<file path="config.mk">
export PLATFORM = asap7
export DESIGN_NAME = fir_mac_sequencer
export DESIGN_NICKNAME = d
export VERILOG_FILES = /design/src/rtl/fir_pkg.sv /design/src/rtl/fir_mac.sv /design/src/rtl/fir_mac_sequencer.sv
export SDC_FILE = /design/constraint.sdc
export NUM_CORES = 1
export LEC_CHECK = 0
export BUFFER_PORTS_ARGS = -buffer_cell BUFx2_ASAP7_75t_R
export CAP_MARGIN = 15
export CORE_MARGIN = 1
export CORE_UTILIZATION = 63
export CORNER = BC
export DETAILED_ROUTE_END_ITERATION = 10
export GPL_TIMING_DRIVEN = 0
export HOLD_SLACK_MARGIN = 12.0
export PLACE_DENSITY = 0.88
export SLEW_MARGIN = 10
export SYNTH_ARGS = -nofsm -noshare
export SYNTH_HDL_FRONTEND = slang
export SYNTH_HIERARCHICAL = 1
export SYNTH_MINIMUM_KEEP_SIZE = 0
export SYNTH_SLANG_ARGS = --single-unit
</file>
<file path="constraint.sdc">
# times in ps, capacitances in fF
create_clock -name clock -period 1015 [get_ports clock]
set_input_delay 50.75 -clock clock [delete_from_list [all_inputs] [get_ports clock]]
set_output_delay 50.75 -clock clock [all_outputs]
set_load 10 [all_outputs]
</file>
<file path="src/rtl/fir_pkg.sv">
// fir_pkg: shared types, default widths and the default coefficient table for the FIR sequencer.
package fir_pkg;
  localparam int TAPS_DEF = 32;
  localparam int IN_W_DEF = 10;
  localparam int COEF_W_DEF = 8;
  localparam int COEF_SUM = 302;
  typedef enum logic [1:0] {IDLE, MAC, DONE} state_t;
  // Symmetric low-pass response h0..h31
  localparam int COEF_TAB [32] = '{3, 2, 1, 0, 0, 0, 0, 0, 0, 0,
                                   4, 12, 21, 30, 37, 41, 41, 37, 30, 21, 12, 4,
                                   0, 0, 0, 0, 0, 0, 0, 1, 2, 3};
  function automatic int default_coef(input int k);
    return (k >= 0 && k < 32) ? COEF_TAB[k] : 0;
  endfunction
endpackage

</file>
<file path="src/rtl/fir_mac.sv">
// fir_mac: registered multiply-accumulate with synchronous clear (clear wins over enable).
module fir_mac
  import fir_pkg::*;
#(
  parameter int IN_W = IN_W_DEF,
  parameter int COEF_W = COEF_W_DEF,
  parameter int OUT_W = IN_W_DEF + COEF_W_DEF + 5
)(
  input  logic              clock,
  input  logic              reset,
  input  logic              clr,
  input  logic              en,
  input  logic [IN_W-1:0]   sample,
  input  logic [COEF_W-1:0] coef,
  output logic [OUT_W-1:0]  acc
);
  localparam int PW = IN_W + COEF_W;
  logic [PW-1:0] prod;
  logic [OUT_W-1:0] acc_d, acc_q;
  always_comb begin
    prod = PW'(sample) * PW'(coef);
    acc_d = clr ? '0 : en ? acc_q + OUT_W'(prod) : acc_q;
  end
  always_ff @(posedge clock) acc_q <= reset ? '0 : acc_d;
  assign acc = acc_q;
endmodule

</file>
<file path="src/rtl/fir_mac_sequencer.sv">
// fir_mac_sequencer: time-multiplexed FIR, one shared MAC stepped over all taps per sample.
// Define FIR_COEF_WRITE_EN for a writable coefficient file; otherwise coefficients are the package table.
module fir_mac_sequencer
  import fir_pkg::*;
#(
  parameter int TAPS = TAPS_DEF,
  parameter int IN_W = IN_W_DEF,
  parameter int COEF_W = COEF_W_DEF,
  parameter int OUT_W = IN_W + COEF_W + $clog2(TAPS)
)(
  input  logic                    clock,
  input  logic                    reset,
  input  logic                    in_valid,
  output logic                    in_ready,
  input  logic [IN_W-1:0]         in_data,
  output logic                    out_valid,
  input  logic                    out_ready,
  output logic [OUT_W-1:0]        out_data,
  input  logic                    coef_we,
  input  logic [$clog2(TAPS)-1:0] coef_addr,
  input  logic [COEF_W-1:0]       coef_data,
  output logic                    coef_ack
);
  localparam int AW = $clog2(TAPS);
  state_t state_q, state_d;
  logic [AW-1:0] wr_ptr_q, wr_ptr_d, cur_ptr_q, cur_ptr_d, k_q, k_d, rd_idx;
  logic [IN_W-1:0] buf_q [TAPS];
  logic [IN_W-1:0] buf_d [TAPS];
  logic [COEF_W-1:0] coef_k;
  logic accept, last;
  assign accept = in_valid & in_ready;
  assign last = k_q == AW'(TAPS - 1);
  assign rd_idx = cur_ptr_q - k_q;
  always_ff @(posedge clock) state_q <= reset ? IDLE : state_d;
  always_comb begin
    state_d = (state_q == IDLE && accept) ? MAC :
              (state_q == MAC && last) ? DONE :
              (state_q == DONE && out_ready) ? IDLE : state_q;
  end
  always_comb begin
    in_ready = state_q == IDLE;
    out_valid = state_q == DONE;
  end
  always_comb begin
    wr_ptr_d = accept ? wr_ptr_q + 1'b1 : wr_ptr_q;
    cur_ptr_d = accept ? wr_ptr_q : cur_ptr_q;
    k_d = (state_q == MAC) ? k_q + 1'b1 : '0;
    buf_d = buf_q;
    if (accept) buf_d[wr_ptr_q] = in_data;
  end
  always_ff @(posedge clock) begin
    if (reset) begin
      wr_ptr_q <= '0;
      cur_ptr_q <= '0;
      k_q <= '0;
      buf_q <= '{default: '0};
    end else begin
      wr_ptr_q <= wr_ptr_d;
      cur_ptr_q <= cur_ptr_d;
      k_q <= k_d;
      buf_q <= buf_d;
    end
  end
`ifdef FIR_COEF_WRITE_EN
  logic [COEF_W-1:0] coef_q [TAPS];
  logic [COEF_W-1:0] coef_d [TAPS];
  logic coef_ack_d, coef_ack_q;
  // A write racing a sample accept is dropped so the MAC never sees a half-updated file
  always_comb begin
    coef_ack_d = state_q == IDLE && coef_we && !accept;
    coef_d = coef_q;
    if (coef_ack_d) coef_d[coef_addr] = coef_data;
  end
  always_ff @(posedge clock) begin
    if (reset) begin
      for (int i = 0; i < TAPS; i++) coef_q[i] <= COEF_W'(default_coef(i));
      coef_ack_q <= 1'b0;
    end else begin
      coef_q <= coef_d;
      coef_ack_q <= coef_ack_d;
    end
  end
  assign coef_k = coef_q[k_q];
  assign coef_ack = coef_ack_q;
`else
  logic unused_coef;
  assign unused_coef = ^{coef_we, coef_addr, coef_data};
  assign coef_k = COEF_W'(default_coef(int'(k_q)));
  assign coef_ack = 1'b0;
`endif
  fir_mac #(.IN_W(IN_W), .COEF_W(COEF_W), .OUT_W(OUT_W)) u_mac (
    .clock  (clock),
    .reset  (reset),
    .clr    (accept),
    .en     (state_q == MAC),
    .sample (buf_q[rd_idx]),
    .coef   (coef_k),
    .acc    (out_data)
  );
endmodule

</file>
==> out/qor.yml, run 1 <==
outcome:
  status: "finished, final reports clean"
setup_path:
  worst_ep_required_time_ps: 1077
  rrSetupSlack_ps: 177
  reg2regPathDepth: 28
  start_kind: "flop"
  crit_path_end_kind: "flop"
  critPathMaxStageDelay_ps: 81
  cp_slowest_cell: "FAx1"
  crit_path_max_fanout: 10
  reg2reg_to: "u_mac/acc[19]"
  critPathLaunch: "k_q[0]"
  rr_startpoint: "k_q[0]"
  cp.arrival_ps: 900
  path_class: "flop to flop"
  cpMostUsedCell: "FAx1"
placement:
  hpwl_mm: 5.14
  dp_cells: 2520
  pre_cts_ws_ps: 191
  io_buffers: 38
  place.gp.congestion: 0.698
pwr:
  pwr-share-clk_pct: 28.2
  switching_share_pct: 33.9
  p_sw_w: 0.000537
  ir_drop_mv: 3.86
  comb_power_share_pct: 37.0
  leakagePower_nw: 222
  p_per_area_nw_per_um2: 4970
  p_int_w: 0.00105
  pwr-share-seq_pct: 34.8
clock_network:
  ctsRootBufferMaster: "BUFx8"
  htree_levels: 1
  cts.sinks: 360
  tritoncts: "done"
  clk_pin_slew_ps: 16
  cts_buffers: 20
  worstSkewPairLatency_ps: 74
  cts.path.max_buffers: 3
  post_cts_resized: 0
routing:
  wl_per_cell_um: 2.72
  vias: 21700
  drt-total-wl_mm: 6.99
  detail-route-antenna-nets: 0
  m2_length_mm: 2.28
  wl_m3_mm: 3.54
  drtPass1Iterations: 4
  vias_per_cell: 8.45
  drc: 0
  m4_length_um: 978
  first_iter_violations: 753
sta:
  max_freq_mhz: 1190
  tightest_slew_ps: 112
  hold_viol: 0
  finClkSkew_ps: 9.51
  setup_violations: 0
  slew_viol_final: 0
  fin_tns_setup_ps: 0
  period_needed_ps: 838
  finalWorstSetupSlack_ps: 177
  finalCritPeriodShare_pct: 82.6
  rsz0062_at_grt: "false"
  max_slew_margin_pct: 65.1
hold_path:
  whs_endpoint: "buf_q[19]"
  whs_path_depth: 3
  hp-class: "input port to flop"
  hp-start: "in_data[9]"
synth:
  ys_top_cells_by_area: "DFFHQNx1 (35%), OA211x2 (13%), NAND2x1 (13%), AND2x2 (6.4%), BUFx2 (4.6%)"
  yosys.area.top_type: "DFFHQNx1"
  synthDistinctLibCells: 40
  ys_seq_area_share_pct: 34.9
  synthCells: 2320
  synthDominantCellAreaShare_pct: 34.9
  ys.flop_type: "DFFHQNx1"
  post-synth-top-count-cell: "NAND2x1"
  synth_area_um2: 300
  synth_commonest_cells: "NAND2x1 (448), DFFHQNx1 (360), OA211x2 (345), AND2x2 (219), BUFx2 (191)"
  syn_avg_cell_area_um2: 0.130
  ys_ff_latch: 360
  async_flop_share_pct: 0
  ys_warn_count: 33
die:
  rows: 80
  ioPinCount: 54
  start_util_pct: 63.9
  fp.dieW_um: 23.8
  core_um2: 470
  fp.dieArea_um2: 568
  die_h_um: 23.8
cells_and_area:
  nets: 2486
  syn_to_final_growth_pct: 6.06
  antenna_cells: 0
  register_area_um2: 105
  layout-drive-gt1-share_pct: 42.5
  n_fill_cell: 2208
  multiInputGateArea_um2: 173
  stdcell_count: 2571
global_route:
  grt_pass1_vias: 19700
  track_usage_pct: 14.7
  grt_max_degree: 27
  grt_overflow: 0
  grt_pass1_wl_mm: 10.7
run:
  cap_violations: 0
per-stage QoR:
stage          total power (W)  hold WS (ps)  cell area (um2)  util, %
2_1_floorplan          0.00108          45.5              301        -
6_report               0.00158          17.2              319     67.8
4_1_cts                0.00158          12.2              319     67.8
3_3_place_gp           0.00114          49.6              308     65.5
3_5_place_dp           0.00115          50.5              308     65.5
5_1_grt                0.00161          16.8              319     67.8
sequential cells by signal, indices dropped and copies added (netlist names):
name       flops
buf_q        320
cur_ptr_q      5
k_q            5
state_q        2
u_mac/acc     23
wr_ptr_q       5
power groups by stage:
| stage | registers (W) | clock network [W] | logic [W] |
|---|---|---|---|
| 3_5_place_dp | 0.000570 | 0 | 0.000578 |
| 2_1_floorplan | 0.000569 | 0 | 0.000514 |
| 6_report | 0.000551 | 0.000446 | 0.000586 |
| 4_1_cts | 0.000552 | 0.000444 | 0.000581 |
| 5_1_grt | 0.000551 | 0.000458 | 0.000605 |
| 3_3_place_gp | 0.000570 | 0 | 0.000571 |
cell families after synthesis:
kind of cell	share of synthesized area [%]
AND/OR/NAND/NOR	23.5
adder cells (fa/ha/maj)	4.97
buffers and inverters	7.44
flip-flops	34.9
XOR/XNOR	3.87
AO/OA/AOI/OAI	25.3
other	0.0146
how the worst max path moves through the flow:
stage | slack, ps | to | cells past startpoint
after floorplan | 259 | u_mac/acc[19] | 28
after global placement | 205 | u_mac/acc[19] | 29
after detailed placement | 191 | u_mac/acc[19] | 29
after CTS | 189 | u_mac/acc[19] | 28
after global routing | 161 | u_mac/acc[19] | 29
final | 177 | u_mac/acc[19] | 28
critical path: cells and delay by family (launching register included):
family,cells,cell delay [ps]
AND/OR/NAND/NOR,9,185
AO/OA/AOI/OAI,7,152
XOR/XNOR,3,90
flip-flops,1,41
adder cells (fa/ha/maj),4,217
buffers and inverters,5,125
placed cells by master (no fill, tap or decap), types with 3 or more instances in the layout:
cell and count:
DFFHQNx1 360, AND2x4 3, BUFx3 22, OR4x1 6
AOI21x1 63, BUFx2 244, INVx1 123, BUFx6f 4
AO221x1 20, AO32x1 26, OAI21x1 12, NAND2x1 448
NAND3x1 3, XNOR2x2 43, INVx5 4, BUFx8 3
AND3x1 34, OR2x2 16, MAJx2 19, AO22x1 10
BUFx16f 17, XNOR2x1 5, OR3x1 33, BUFx12 6
OA211x2 345, INVx2 3, NOR2x1 27, AO21x1 105
OA21x2 40, TIELOx1 3, AND4x1 3, OAI22x1 40
AND2x2 219, XOR2x2 24, FAx1 61
metal layers:
metal	GRT usage, %	vias to the layer above	part of all wire (%)
M2	34.7	11900	33
M4	2.73	149	14
M3	31.3	1774	51
M6	0	0	0.014
M7	0	-	0
M1	-	7921	-
M5	2.42	4	2.8
layout make-up:
class                   instances  area share, %
tie cells                       3         0.0412
clock buffers                  28           2.59
clock inverters                 8          0.421
multi-input cells            1614           54.3
well taps                     160           1.46
plain buffers                 218           5.24
inverters                     127           1.78
repair buffers                 53           1.21
flip-flops and latches        360           32.9
what timing repair did:
| action | in CTS | in global routing |
|---|---|---|
| hold buffers | 14 | 1 |
| setup buffers | 0 | 0 |
| hold endpoints to repair | 24 | 1 |
Note: power is estimated with default switching activity, not from simulation.
==> run 2, diff against run 1 <==
clock period = 840 ps   (was 1015 ps; I/O delays follow)
==> out/qor.yml, run 2 (synthesized netlist as in run 1, its figures left out) <==
run:
  cap_violations: 0  # unchanged
cells_and_area:
  final_cell_mix: "NAND2x1 (448), DFFHQNx1 (360), OA211x2 (345)"
  layout_commonest_cell: "NAND2x1"
  syn_to_final_growth_pct: 6.31
  largest_reg_flops: 320  # unchanged
  layout-drive-gt1-share_pct: 42.8  # +0.24 points
  antenna_cells: 0  # unchanged
  top_register: "buf_q"
  nets: 2496  # +0.40%
die:
  rows: 80  # unchanged
  die_h_um: 23.8  # unchanged
  core_um2: 470  # unchanged
  fp.dieArea_um2: 568  # unchanged
  fp.dieW_um: 23.8  # unchanged
  start_util_pct: 63.9  # unchanged
  ioPinCount: 54  # unchanged
outcome:
  status: "finished, final reports clean"
pwr:
  comb_power_share_pct: 37.1  # about the same
  switching_share_pct: 33.9  # -0.040 points
  pwr-share-seq_pct: 34.8  # about the same
  p_sw_w: 0.000649  # +21%
  leakagePower_nw: 222  # +0.21%
  ir_drop_mv: 4.64  # +20%
  fin_total_pwr_w: 0.00192  # +21%
  p_per_area_nw_per_um2: 6000  # +21%
  p_int_w: 0.00127  # +21%
  pwr-share-clk_pct: 28.1  # about the same
routing:
  wl_m3_mm: 3.57  # +1.0%
  vias: 21800  # +0.50%
  drt-total-wl_mm: 7.03  # +0.52%
  vias_per_cell: 8.45  # +0.11%
  m4_length_um: 956  # -2.2%
  top_layer_used: "M6"
  m2_length_mm: 2.31  # +1.5%
  drtPass1Iterations: 5  # +1
  detail-route-antenna-nets: 0  # unchanged
  wl_per_cell_um: 2.72  # +0.13%
  drc: 0  # unchanged
  first_iter_violations: 784  # +4.1%
clock_network:
  clk_pin_slew_ps: 15  # about the same
  ctsRootBufferMaster: "BUFx8"
  cts.path.max_buffers: 3  # unchanged
  htree_levels: 1  # unchanged
  worstSkewPairLatency_ps: 75  # about the same
  post_cts_resized: 0  # unchanged
  tritoncts: "done"
  cts_buffers: 20  # unchanged
  cts.sinks: 360  # unchanged
hold_path:
  whs_path_depth: 3  # unchanged
  whs_endpoint: "buf_q[258]"
  hp-class: "input port to flop"
  hp-start: "in_data[8]"
setup_path:
  worst_ep_required_time_ps: 902  # -175 ps
  rrSetupSlack_ps: 28  # -149 ps
  critPathMaxStageDelay_ps: 58  # -23 ps
  rr_startpoint: "k_q[0]"
  start_kind: "flop"
  crit_path_end_kind: "flop"
  cp_slowest_cell: "FAx1"
  path_class: "flop to flop"
  reg2regPathDepth: 30  # +7.1%
  crit_path_max_fanout: 10  # unchanged
  reg2reg_to: "u_mac/acc[19]"
  cpMostUsedCell: "FAx1"
  cp.arrival_ps: 874  # -25 ps
sta:
  hold_viol: 0  # unchanged
  finClkSkew_ps: 9.88  # +0.367 ps
  finalCritPeriodShare_pct: 96.7  # +14 points
  fin_tns_setup_ps: 0  # unchanged
  max_freq_mhz: 1230  # +3.2%
  rsz0062_at_grt: "false"
  period_needed_ps: 812  # -25.9 ps
  whs_ps: 13.5  # -3.71 ps
  max_slew_margin_pct: 74.6  # +9.6 points
  slew_viol_final: 0  # unchanged
  setup_violations: 0  # unchanged
  tightest_slew_ps: 81.2  # -30.6 ps
global_route:
  grt_pass1_wl_mm: 10.7  # +0.42%
  track_usage_pct: 14.7  # +0.073 points
  grt_pass1_vias: 19800  # +0.27%
  grt_overflow: 0  # unchanged
  grt_max_degree: 27  # unchanged
placement:
  place.gp.congestion: 0.698  # unchanged
  hpwl_mm: 5.14  # unchanged
  io_buffers: 38  # unchanged
run 2: cell count changes in the layout (fill, tap and decap cells not counted):
cell,previous run,this run
BUFx2,244,253
BUFx3,22,23
run 2: timing repair:
action,4_1_cts,5_1_grt
setup buffers,0,1
endpoints found under the hold margin,25,0
endpoints found under the setup margin,0,3
hold buffers,24,0
run 2: power by group through the flow:
stage	combinational (W)	clock (W)	sequential, W
detailed placement	0.000699	0	0.000689
finish	0.000711	0.000538	0.000666
global route	0.000734	0.000554	0.000666
global placement	0.000690	0	0.000689
floorplan	0.000621	0	0.000688
CTS	0.000703	0.000537	0.000667
run 2: worst max-delay path, delay by kind of cell, from the launching register on:
kind | cells | cell delay, ps
XOR/XNOR | 5 | 138
AO/OA/AOI/OAI | 7 | 169
buffers and inverters | 6 | 133
AND/OR/NAND/NOR | 8 | 148
adder cells (fa/ha/maj) | 4 | 157
flip-flops | 1 | 41
run 2: final cells by class:
type,instances,area [um2]
buffer,218,16.7
clock buffer,28,8.25
clock inverter,8,1.34
fill,2204,151
inverter,127,5.66
multi-input combinational,1614,173
sequential,360,105
tap,160,4.67
tie,3,0.131
timing repair buffer,63,4.61
run 2: layer usage:
metal  track usage [%]  vias to the layer above
M2                34.9                    12000
M6                   0                        0
M3                31.3                     1785
M7                   0                        -
M4                2.83                      136
M5                2.52                        2
M1                   -                     7944
run 2: per-stage QoR:
step | util (%) | std cells | setup slack, ps | area (um2)
after floorplan | - | 2322 | 83.6 | 301
after global placement | 65.5 | 2520 | 29.8 | 308
after detailed placement | 65.5 | 2520 | 16.3 | 308
after CTS | 67.9 | 2580 | 13.9 | 319
after global routing | 68.0 | 2581 | 9.48 | 319
final | 68.0 | 2581 | 27.6 | 319
run 2: worst max-delay path by stage:
| stage | from | end | slack, ps |
|---|---|---|---|
| 6_report | k_q[0] | u_mac/acc[19] | 28 |
| 5_1_grt | k_q[0] | u_mac/acc[19] | 9 |
| 4_1_cts | k_q[0] | u_mac/acc[19] | 14 |
| 3_5_place_dp | k_q[0] | u_mac/acc[19] | 16 |
| 3_3_place_gp | k_q[0] | u_mac/acc[19] | 30 |
| 2_1_floorplan | k_q[0] | u_mac/acc[19] | 84 |
==> run 3, diff against run 2 <==
SYNTH_HIERARCHICAL = not set   (was 1)
SYNTH_MINIMUM_KEEP_SIZE = not set   (was 0)
==> out/qor.yml, run 3 <==
outcome:
  status: "finished, final reports clean"
synth:
  ys_seq_area_share_pct: 35.0  # +0.056 points
  synth_compound_area_share_pct: 24.3  # -0.98 points
  post-synth-top-count-cell: "OA211x2"
  yosys.area.top_type: "DFFHQNx1"
  synthDistinctLibCells: 40  # unchanged
  ys_ff_latch: 360  # unchanged
  synthDominantCellAreaShare_pct: 35.0  # +0.056 points
  synth_commonest_cells: "OA211x2 (453), NAND2x1 (379), DFFHQNx1 (360), BUFx2 (217), INVx1 (185)"
  synth_simple_gate_area_share_pct: 25.5  # +2.0 points
  syn-num-nets: 2478
  synth_comb_area_leader: "simple AND/OR/NAND/NOR gates"
  syn_avg_cell_area_um2: 0.125  # -3.8%
  ys_warn_count: 1  # -97%
  async_flop_share_pct: 0  # unchanged
  synthXorXnorAreaFrac_pct: 3.59  # -0.28 points
  synth_area_um2: 300  # -0.16%
  synthAdderAreaFrac_pct: 3.36  # -1.6 points
  ys.flop_type: "DFFHQNx1"
  ys_top_cells_by_area: "DFFHQNx1 (35%), OA211x2 (18%), NAND2x1 (11%), BUFx2 (5.3%), AND2x2 (4.7%)"
  synthCells: 2407  # +3.8%
placement:
  hpwl_mm: 5.96  # +16%
  place.gp.congestion: 0.699  # +0.20%
  pre_cts_ws_ps: -102  # -118 ps
  dp_cells: 2605  # +3.4%
  io_buffers: 38  # unchanged
  postPlaceCellArea_um2: 308  # -0.16%
pwr:
  leakagePower_nw: 231  # +3.9%
  p_per_area_nw_per_um2: 5890  # -1.8%
  ir_drop_mv: 5.84  # +26%
clock_network:
  cts.path.max_buffers: 3  # unchanged
  htree_levels: 1  # unchanged
  tritoncts: "done"
  cts_buffers: 20  # unchanged
  worstSkewPairLatency_ps: 75  # about the same
  ctsRootBufferMaster: "BUFx8"
  clk_pin_slew_ps: 18  # +3 ps
  cts.sinks: 360  # unchanged
setup_path:
  critPathMaxStageDelay_ps: 45  # -13 ps
  cp_slowest_cell: "FAx1"
  start_kind: "flop"
  crit_path_max_fanout: 10  # unchanged
  worst_ep_required_time_ps: 903  # about the same
  cp.arrival_ps: 891  # +16 ps
  cpMostUsedCell: "FAx1"
  cpLargestDelayFamily: "compound AO/OA/AOI/OAI gates"
  path_class: "flop to flop"
  crit_path_end_kind: "flop"
  cp_num_buf_inv: 9  # +3
global_route:
  grt_max_degree: 26  # -3.7%
  grt_overflow: 0  # unchanged
  track_usage_pct: 17.4  # +2.6 points
  grt_pass1_wl_mm: 12.2  # +14%
  grt_pass1_vias: 21100  # +6.9%
die:
  fp.dieW_um: 23.8  # about the same
  ioPinCount: 54  # unchanged
  start_util_pct: 63.8  # -0.10 points
  die_h_um: 23.8  # about the same
  rows: 80  # unchanged
  fp.dieArea_um2: 567  # -0.15%
  core_um2: 470  # unchanged
cells_and_area:
  layout_commonest_cell: "OA211x2"
  syn_to_final_growth_pct: 7.76
  stdcell_count: 2702  # +4.7%
  largest_reg_flops: 320  # unchanged
  layout-drive-gt1-share_pct: 44.1  # +1.3 points
  antenna_cells: 0  # unchanged
  final_cell_mix: "OA211x2 (453), NAND2x1 (379), DFFHQNx1 (360)"
  top_register: "buf_q"
  nets: 2600  # +4.2%
  fin_area_um2: 323  # +1.2%
sta:
  finClkSkew_ps: 9.89  # +0.0153 ps
  finalCritPeriodShare_pct: 98.6  # +1.8 points
  finalWorstSetupSlack_ps: 12.2  # -15.4 ps
  max_slew_margin_pct: 72.3  # -2.3 points
  max_freq_mhz: 1210  # -1.9%
  setup_violations: 0  # unchanged
  hold_viol: 0  # unchanged
  slew_viol_final: 0  # unchanged
  fin_tns_setup_ps: 0  # unchanged
  tightest_slew_ps: 88.6  # +7.42 ps
  period_needed_ps: 828  # +15.4 ps
hold_path:
  hp-class: "input port to flop"
routing:
  wl_per_cell_um: 3.12  # +15%
  drt-total-wl_mm: 8.42  # +20%
  vias_per_cell: 8.80  # +4.0%
  m2_length_mm: 2.39  # +3.2%
  first_iter_violations: 751  # -4.2%
  m4_length_mm: 1.42  # +49%
  wl_m3_mm: 4.24  # +19%
  detail-route-antenna-nets: 0  # unchanged
  vias: 23800  # +8.9%
  drc: 0  # unchanged
  drtPass1Iterations: 5  # unchanged
run:
  cap_violations: 0  # unchanged
==> run 3: cell count changes in the layout (fill, tap and decap cells not counted), sizes merged, moves of 38 or more <==
cell	delta
OAI22	-40
NAND2	-69
BUF	+46
OR3	+124
AND3	+38
AOI21	-52
OA211	+108
AND2	-62
INV	+56
==> run 3: path summary, 6_finish.rpt <==
path                startpoint            end  slack (ps)  cells past startpoint
hold reg to reg   u_mac.acc[1]   u_mac.acc[1]          52                      2
hold / removal        in_valid     state_q[0]          19                      4
setup / recovery        k_q[0]  u_mac.acc[21]          12                     34
setup reg to reg        k_q[0]  u_mac.acc[21]          12                     34
==> run 3: cell type report <==
type | instances | area, um2
multi-input combinational | 1635 | 170
tie | 1 | 0.0437
timing repair buffer | 103 | 8.02
clock buffer | 29 | 7.33
inverter | 185 | 8.11
sequential | 360 | 105
buffer | 223 | 18.7
fill | 2201 | 147
clock inverter | 6 | 1.02
tap | 160 | 4.67
==> run 3: metal layers <==
| layer | track usage, % | share of wire, % | up-vias |
|---|---|---|---|
| M3 | 36.9 | 50 | 2378 |
| M1 | - | - | 8408 |
| M4 | 5.99 | 17 | 260 |
| M7 | 0 | 0 | - |
| M6 | 0.218 | 0.20 | 0 |
| M5 | 4.96 | 4.3 | 8 |
| M2 | 36.7 | 28 | 12700 |
==> run 3: cell families after synthesis <==
| logic type | count (synthesis) |
|---|---|
| buffers and inverters | 411 |
| and+or+nand+nor | 863 |
| AOI/OAI and AO/OA | 652 |
| adders and majority gates | 53 |
| DFF | 360 |
| other | 1 |
| xor gates and xnor gates | 67 |
==> run 3: worst register-to-register path: cells and delay by family, from the launching register on <==
| family | cells | stage delay, ps |
|---|---|---|
| simple gates | 8 | 192 |
| fa+ha+maj | 4 | 148 |
| buf+inv | 9 | 147 |
| xor+xnor | 3 | 81 |
| compound gates | 10 | 210 |
| flops | 1 | 41 |
==> run 3: timing repair <==
item                                    4_1_cts  5_1_grt
hold endpoints to repair                     24        0
setup buffers                                15       20
resized for setup                            38       44
pin swaps                                    17       25
cloned                                        0        1
hold buffers                                 29        0
endpoints found under the setup margin        4        3
==> run 3: report_power, final <==
group	internal (W)	switching, W
clock	0.000248	0.000244
sequential	0.000657	0.00000671
combinational	0.000360	0.000389
total	0.00127	0.000639
==> run 3: metrics by stage <==
stage | hold WS [ps] | utilization, % | power [W]
after floorplan | 36.7 | - | 0.00127
after global placement | 49.2 | 65.4 | 0.00135
after detailed placement | 50.0 | 65.4 | 0.00136
after CTS | 18.2 | 68.1 | 0.00186
after global routing | 19.3 | 68.8 | 0.00193
final | 19.4 | 68.8 | 0.00190
